<file path="config.mk">
export PLATFORM = ihp-sg13g2
export DESIGN_NAME = pipe_stage_buf
export DESIGN_NICKNAME = d
export VERILOG_FILES = /design/src/rtl/pipe_stage_buf.sv
export SDC_FILE = /design/constraint.sdc
export NUM_CORES = 1
export LEC_CHECK = 0
export BUFFER_PORTS_ARGS = -buffer_cell sg13g2_buf_2
export CAP_MARGIN = 40
export CORE_AREA = 20 20 210 213
export CTS_CLUSTER_DIAMETER = 100
export DETAILED_ROUTE_END_ITERATION = 12
export DIE_AREA = 0 0 230 233
export PLACE_DENSITY = 0.65
export SLEW_MARGIN = 25
export SYNTH_ARGS = -nofsm -noshare
export SYNTH_HDL_FRONTEND = slang
export SYNTH_SLANG_ARGS = --single-unit
</file>
<file path="constraint.sdc">
create_clock -name clk -period 1.4 [get_ports clk]
set_input_delay 0.21 -clock clk [delete_from_list [all_inputs] [get_ports clk]]
set_output_delay 0.21 -clock clk [all_outputs]
set_load 0.05 [all_outputs]
</file>
<file path="src/rtl/pipe_stage_buf.sv">
// ----------------------------------------------------------------------------
// pipe_stage_buf: ready/valid pipeline stage with a 2-entry skid buffer.
// Optional stall counter enabled by defining PIPE_STALL_CNT_EN.  Rev 1.0
// ----------------------------------------------------------------------------
`default_nettype none

module pipe_stage_buf #(
  parameter int                DATA_W   = 64,
  parameter int                CTRL_W   = 8,
  parameter logic [CTRL_W-1:0] CTRL_RST = '0,
  parameter bit                NEGEDGE  = 1'b1,
  parameter int                CNT_W    = 16
) (
  input  logic              clk,
  input  logic              resetn,
  input  logic              flush,
  input  logic              in_valid,
  output logic              in_ready,
  input  logic [DATA_W-1:0] in_data,
  input  logic [CTRL_W-1:0] in_ctrl,
  output logic              out_valid,
  input  logic              out_ready,
  output logic [DATA_W-1:0] out_data,
  output logic [CTRL_W-1:0] out_ctrl,
  output logic [1:0]        occupancy,
  output logic [CNT_W-1:0]  stall_cnt
);

  typedef enum logic [1:0] {
    ST_EMPTY = 2'd0,
    ST_ONE   = 2'd1,
    ST_TWO   = 2'd2
  } state_t;

  state_t              state_q, state_d;
  logic [DATA_W-1:0]   main_data_q, main_data_d;
  logic [CTRL_W-1:0]   main_ctrl_q, main_ctrl_d;
  logic [DATA_W-1:0]   skid_data_q, skid_data_d;
  logic [CTRL_W-1:0]   skid_ctrl_q, skid_ctrl_d;
  logic                in_ready_q, in_ready_d;
  logic                in_fire;
  logic                out_fire;

  assign out_valid = (state_q != ST_EMPTY);
  assign in_fire   = in_valid & in_ready_q & resetn;
  assign out_fire  = out_valid & out_ready;

  always_comb begin
    state_d     = state_q;
    main_data_d = main_data_q;
    main_ctrl_d = main_ctrl_q;
    skid_data_d = skid_data_q;
    skid_ctrl_d = skid_ctrl_q;
    in_ready_d  = in_ready_q;
    if (!resetn) begin
      state_d     = ST_EMPTY;
      main_data_d = '0;
      main_ctrl_d = CTRL_RST;
      skid_data_d = '0;
      skid_ctrl_d = CTRL_RST;
      in_ready_d  = 1'b1;
    end else if (flush) begin
      // Data stays put; only the control side is made safe.
      state_d     = ST_EMPTY;
      main_ctrl_d = CTRL_RST;
      skid_ctrl_d = CTRL_RST;
      in_ready_d  = 1'b1;
    end else begin
      case (state_q)
        ST_EMPTY: begin
          if (in_fire) begin
            state_d     = ST_ONE;
            main_data_d = in_data;
            main_ctrl_d = in_ctrl;
          end
        end
        ST_ONE: begin
          if (in_fire && out_fire) begin
            main_data_d = in_data;
            main_ctrl_d = in_ctrl;
          end else if (in_fire) begin
            state_d     = ST_TWO;
            skid_data_d = in_data;
            skid_ctrl_d = in_ctrl;
            in_ready_d  = 1'b0;
          end else if (out_fire) begin
            state_d     = ST_EMPTY;
            main_ctrl_d = CTRL_RST;
          end
        end
        ST_TWO: begin
          if (out_fire) begin
            state_d     = ST_ONE;
            main_data_d = skid_data_q;
            main_ctrl_d = skid_ctrl_q;
            skid_ctrl_d = CTRL_RST;
            in_ready_d  = 1'b1;
          end
        end
        default: begin
          state_d     = ST_EMPTY;
          main_ctrl_d = CTRL_RST;
          skid_ctrl_d = CTRL_RST;
          in_ready_d  = 1'b1;
        end
      endcase
    end
  end

`ifdef PIPE_STALL_CNT_EN
  logic [CNT_W-1:0] stall_q, stall_d;

  always_comb begin
    stall_d = stall_q;
    if (!resetn) begin
      stall_d = '0;
    end else if (out_valid && !out_ready && (stall_q != {CNT_W{1'b1}})) begin
      stall_d = stall_q + CNT_W'(1);
    end
  end

  assign stall_cnt = stall_q;
`else
  assign stall_cnt = '0;
`endif

  // Same register set, clocked on whichever edge the instance selects.
  generate
    if (NEGEDGE) begin : g_negedge
      always_ff @(negedge clk) begin
        state_q     <= state_d;
        main_data_q <= main_data_d;
        main_ctrl_q <= main_ctrl_d;
        skid_data_q <= skid_data_d;
        skid_ctrl_q <= skid_ctrl_d;
        in_ready_q  <= in_ready_d;
`ifdef PIPE_STALL_CNT_EN
        stall_q     <= stall_d;
`endif
      end
    end else begin : g_posedge
      always_ff @(posedge clk) begin
        state_q     <= state_d;
        main_data_q <= main_data_d;
        main_ctrl_q <= main_ctrl_d;
        skid_data_q <= skid_data_d;
        skid_ctrl_q <= skid_ctrl_d;
        in_ready_q  <= in_ready_d;
`ifdef PIPE_STALL_CNT_EN
        stall_q     <= stall_d;
`endif
      end
    end
  endgenerate

  assign in_ready  = in_ready_q;
  assign out_data  = main_data_q;
  assign out_ctrl  = main_ctrl_q;
  assign occupancy = state_q;

endmodule

`default_nettype wire
</file>
==> results of run 1 <==
## final timing paths
| check | from | to | slack (ps) | cells after the start |
|---|---|---|---|---|
| worst max-delay path | occupancy[0]$_SDFFE_NP0P_ | out_valid | -280 | 3 |
| worst max register to register | occupancy[1]$_SDFFE_NP0P_ | skid_data_q[63]$_SDFFE_NN0P_ | -10 | 9 |
| worst min-delay path | skid_ctrl_q[7]$_SDFFE_NP0P_ | skid_ctrl_q[7]$_SDFFE_NP0P_ | 310 | 2 |
| worst min register to register | skid_ctrl_q[7]$_SDFFE_NP0P_ | skid_ctrl_q[7]$_SDFFE_NP0P_ | 310 | 2 |
## repair_timing
action | 4_1_cts | 5_1_grt
setup buffers | 68 | 22
resized for setup | 296 | 22
endpoints found under the setup margin | 219 | 220
pin swaps | 20 | 15
## tightest hold or removal path, stage by stage, from the launching register on
cell	delay [ps]
dfrbpq_1	180
nand2_1	40
o21ai_1	60
## state kept, by name, indices dropped and copies added (netlist names)
signal       cells
skid_ctrl_q      8
skid_data_q     64
in_ready         1
out_ctrl         8
out_data        64
occupancy        2
## kinds of logic after synthesis
| kind of cell | Yosys count | synth area share |
|---|---|---|
| other | 2 | 0.001026 |
| and+or+nand+nor | 240 | 0.1536 |
| DFF | 147 | 0.5092 |
| AOI/OAI and AO/OA | 36 | 0.03066 |
| buffers and inverters | 81 | 0.05799 |
| muxes | 193 | 0.2476 |
## report_power, final
| part | switching, uW | internal (uW) |
|---|---|---|
| clock network | 2130 | 3750 |
| logic | 562 | 636 |
| registers | 57.4 | 5870 |
| total | 2740 | 10300 |
## metrics by stage
| stage | setup slack [ps] | hold WS [ps] |
|---|---|---|
| 6_report | -284.2 | 307.8 |
| 4_1_cts | -294.3 | 310.5 |
| 3_3_place_gp | -674.7 | 301.6 |
| 2_1_floorplan | -515.5 | 279.9 |
| 5_1_grt | -307.6 | 329.3 |
| 3_5_place_dp | -693.4 | 300.5 |
## cell type report
type | instances | area [um^2] | share of cell area
Clock buffer | 49 | 1504 | 0.06758
Timing Repair Buffer | 343 | 5167 | 0.2322
Clock inverter | 160 | 870.9 | 0.03913
Multi-Input combinational cell | 469 | 6136 | 0.2757
Tie cell | 163 | 1183 | 0.05315
Sequential cell | 147 | 7337 | 0.3297
Inverter | 10 | 58.06 | 0.002609
## cells in the final DEF, fill, tap and decap left out, types with 2 or more instances in the layout
master / netlist / routed
buf_1: 41 / 133
dfrbpq_2: 0 / 75
nand2b_1: 3 / 3
nand3_1: 3 / 3
a221oi_1: 17 / 17
nand2_1: 21 / 16
mux2_1: 193 / 193
a21oi_2: 1 / 2
tielo: 1 / 16
or2_1: 2 / 2
a21oi_1: 4 / 3
buf_8: 11 / 123
buf_2: 11 / 91
and2_1: 193 / 193
tiehi: 1 / 147
inv_1: 10 / 168
buf_16: 0 / 43
nor2_1: 4 / 4
inv_2: 1 / 2
o21ai_1: 11 / 11
nand2_2: 0 / 5
buf_4: 7 / 2
nand4_1: 9 / 9
dfrbpq_1: 147 / 72
## layer usage
layer | wire length [um] | global-route usage
Metal5 | 0 | 0
Metal4 | 386 | 0.001695
Metal3 | 11490 | 0.1076
Metal2 | 18350 | 0.1998
==> results.json, run 1 <==
{
  "critical_path_arrival_ps": 1470,
  "grt_max_degree": 17,
  "final_cells": 1341,
  "synth_cell_types": 27,
  "insertion_delay_ps": 400,
  "hold_violations": 0,
  "crit_path_max_incr_delay_ps": 190,
  "place_area_um2": 17060,
  "final_area_um2": 22260,
  "portBuffers": 152,
  "cts_hold_buf": 0,
  "dieArea_um2": 53590,
  "drive_gt1_frac": 0.2588,
  "crit_chain": "inv_2 -> nand2_2 -> buf_8",
  "synth_common_cells": "and2_1 (193), mux2_1 (193), dfrbpq_1 (147), buf_1 (41), nand2_1 (21)",
  "fp.dieW_um": 230,
  "drt-wirelength-per-cell_um": 22.54,
  "synth_area_leaders": "dfrbpq_1 (51%), mux2_1 (25%), and2_1 (12%)",
  "status": "finished, violations left",
  "firstDrtPassIters": 4,
  "grt_pass1_wl_mm": 46.70,
  "routed_wirelength_mm": 30.23,
  "cts_buffers": 49,
  "crit_type": "reg2out",
  "syn_to_final_growth_pct": 57.37,
  "cts.sinks": 147,
  "rsz0062_at_grt": "true",
  "clk_pin_slew_ps": 30,
  "netlist.area_leader.share": 0.5092,
  "syn_area_per_cell_um2": 20.23,
  "cellLeakagePower_uw": 1.067,
  "drt-initial-drc-count": 218,
  "ys.flop_type": "dfrbpq_1",
  "dp_hpwl_mm": 21.17,
  "die-height_um": 233,
  "detail-route-antenna-nets": 0,
  "ys_warn_count": 1,
  "slew_headroom": 0.9208,
  "ys_seq_area_frac": 0.5092,
  "htreeDepth": 5,
  "rows": 50,
  "utilization": 0.6211,
  "fanout_violations": 1,
  "n_antenna_cell": 0,
  "fp.coreArea_um2": 35830,
  "critPathBufInv": 2,
  "drt-vias-per-instance": 4.672,
  "fillers": 1784,
  "violations": "fanout limit, setup timing",
  "finClkSkew_ps": 24.35,
  "startpoint_type": "flop",
  "syn-cell-area_um2": 14140,
  "timing_max_transition_violations_final": 0,
  "tightest_slew_ps": 198.5,
  "cap_violations": 0,
  "hold_class": "reg2reg",
  "post-synth-top-area-cell": "dfrbpq_1",
  "grt_usage": 0.07499,
  "clockBufferDepth": 3,
  "antenna_found_initial": 0,
  "cts_tree": "built",
  "grt.overflow.total": 0,
  "nWellTaps": 0,
  "critPathSlowestCell": "dfrbpq_2",
  "cts-root-buf": "buf_8",
  "drc": 0,
  "cp_top_family": "flip-flops",
  "nets": 1407,
  "total_power_uw": 13000,
  "routabilityCongestion": 0.5080,
  "endpoint_kind": "primary output",
  "irDropWorstVdd_uv": 9922,
  "grt_pass1_vias": 6880,
  "vias": 6265,
  "start_util": 0.3947,
  "dp.cells": 1055,
  "setup_violations": 212,
  "tns_ps": -37250,
  "cp_max_fo": 3,
  "setup_ws_ps": -284.2,
  "io_pins": 169,
  "synth.ff_latch_count": 147,
  "syn_inst": 699,
  "cp.required_ps": 1190,
  "pwr_density_cell_nw_per_um2": 583.9
}
(Power assumes the default switching activity.)
==> inputs of run 2 (changes only) <==
--- a/config.mk
+++ b/config.mk
@@ -12,6 +12,7 @@
 export DETAILED_ROUTE_END_ITERATION = 12
 export DIE_AREA = 0 0 230 233
 export PLACE_DENSITY = 0.65
+export SKIP_CTS_REPAIR_TIMING = 1
 export SLEW_MARGIN = 25
 export SYNTH_ARGS = -nofsm -noshare
 export SYNTH_HDL_FRONTEND = slang
==> run 2 against run 1 <==
The run still ends with fanout limit, setup timing unresolved. Final cell count decreased by 0.89%. Sequential cell count did not move. Non-clock buffer count fell by 12. Largest cell class unchanged.
==> results.json, run 2 (same netlist as run 1, synthesis figures left out) <==
{
  "final_area_um2": 22150,
  "n_antenna_cell": 0,
  "cts_buffers": 49,
  "crit_type": "reg2out",
  "rows": 50,
  "grt_max_degree": 17,
  "routed_wirelength_mm": 30.27,
  "grt.overflow.total": 0,
  "rsz0062_at_grt": "true",
  "grt_usage": 0.06985,
  "cap_violations": 0,
  "cts.sinks": 147,
  "startpoint_type": "flop",
  "firstDrtPassIters": 4,
  "nets": 1395,
  "drc": 0,
  "critical_path_arrival_ps": 1470,
  "fp.dieW_um": 230,
  "violations": "fanout limit, setup timing",
  "drive_gt1_frac": 0.2596,
  "htreeDepth": 5,
  "grt_pass1_wl_mm": 43.71,
  "dieArea_um2": 53590,
  "clockBufferDepth": 3,
  "slew_headroom": 0.9194,
  "drt-initial-drc-count": 225,
  "detail-route-antenna-nets": 0,
  "setup_ws_ps": -276.9,
  "cts_tree": "built",
  "place_area_um2": 17060,
  "grt_pass1_vias": 6536,
  "hold_class": "reg2reg",
  "drt-vias-per-instance": 4.685,
  "fanout_violations": 1,
  "timing.rr.start": "in_ready$_SDFFE_NP1P_",
  "finClkSkew_ps": 29.13,
  "nWellTaps": 0,
  "cp.required_ps": 1190,
  "portBuffers": 152,
  "status": "finished, violations left",
  "crit_path_start": "occupancy[0]$_SDFFE_NP0P_",
  "vias": 6226,
  "cellLeakagePower_uw": 1.067,
  "routabilityCongestion": 0.5080,
  "io_pins": 169,
  "hold_violations": 0,
  "syn_to_final_growth_pct": 56.59,
  "antenna_found_initial": 0,
  "dp_hpwl_mm": 21.17,
  "timing_max_transition_violations_final": 0,
  "clk_pin_slew_ps": 30,
  "setup_violations": 204,
  "endpoint_kind": "primary output",
  "tightest_slew_ps": 202.1,
  "die-height_um": 233,
  "irDropWorstVdd_uv": 9937,
  "start_util": 0.3947,
  "cp_max_fo": 4,
  "insertion_delay_ps": 400,
  "layout_common_cells": "mux2_1 (193), and2_1 (192), inv_1 (168)",
  "tns_ps": -33250,
  "layout_commonest_cell": "mux2_1",
  "cts-root-buf": "buf_8",
  "hold_path.startpoint": "skid_ctrl_q[7]$_SDFFE_NP0P_",
  "pwr_density_cell_nw_per_um2": 586.9,
  "drt-wirelength-per-cell_um": 22.78,
  "fp.coreArea_um2": 35830
}
-- run 2: cell types whose count changed in the layout (fill, tap and decap cells not counted) --
cell / change
and2_1: -1
buf_16: -1
buf_4: -1
buf_1: -13
nand2_2: -4
nand2_1: +4
buf_8: +2
and2_2: +1
buf_2: +1
-- run 2: where the power goes --
| group | switching (uW) | internal, uW |
|---|---|---|
| Sequential | 58.9 | 5870 |
| Combinational | 556 | 626 |
| Clock | 2140 | 3750 |
-- run 2: cell type report --
type                            count  area, um^2
Clock inverter                    160       870.9
Inverter                           10       58.06
Tie cell                          163        1183
Fill cell                        1808       13690
Clock buffer                       49        1504
Multi-Input combinational cell    469        6124
Sequential cell                   147        7337
Timing Repair Buffer              331        5069
-- run 2: worst paths after layout --
check / depth (start not counted) / slack (ps) / end
setup reg to reg: 9 / 50 / out_data[3]$_SDFFE_NN0P_
hold / removal: 2 / 310 / skid_ctrl_q[7]$_SDFFE_NP0P_
setup / recovery: 2 / -280 / occupancy[0]
hold reg to reg: 2 / 310 / skid_ctrl_q[7]$_SDFFE_NP0P_
-- run 2: worst max-delay path, cell delays in order, from the launching register on --
cell and delay (ps):
dfrbpq_2 200, buf_1 90, buf_8 100
-- run 2: per-stage QoR --
stage / hold slack (ps) / instances / utilization / total power [uW] / worst slack, ps
2_1_floorplan: 279.9 / 860 / - / 7004 / -515.5
3_3_place_gp: 301.6 / 1055 / 0.4761 / 7255 / -674.7
3_5_place_dp: 300.5 / 1055 / 0.4761 / 7262 / -693.4
4_1_cts: 308.7 / 1263 / 0.5422 / 12660 / -344.0
5_1_grt: 329.2 / 1329 / 0.6180 / 13560 / -320.4
6_report: 307.2 / 1329 / 0.6180 / 13000 / -276.9
-- run 2: layer usage --
layer,vias to the layer above,global-route usage,wire [um]
Metal1,3565,-,-
Metal2,2602,0.1817,18310
Metal3,59,0.1050,11510
Metal4,0,0.00008070,446
Metal5,-,0,0
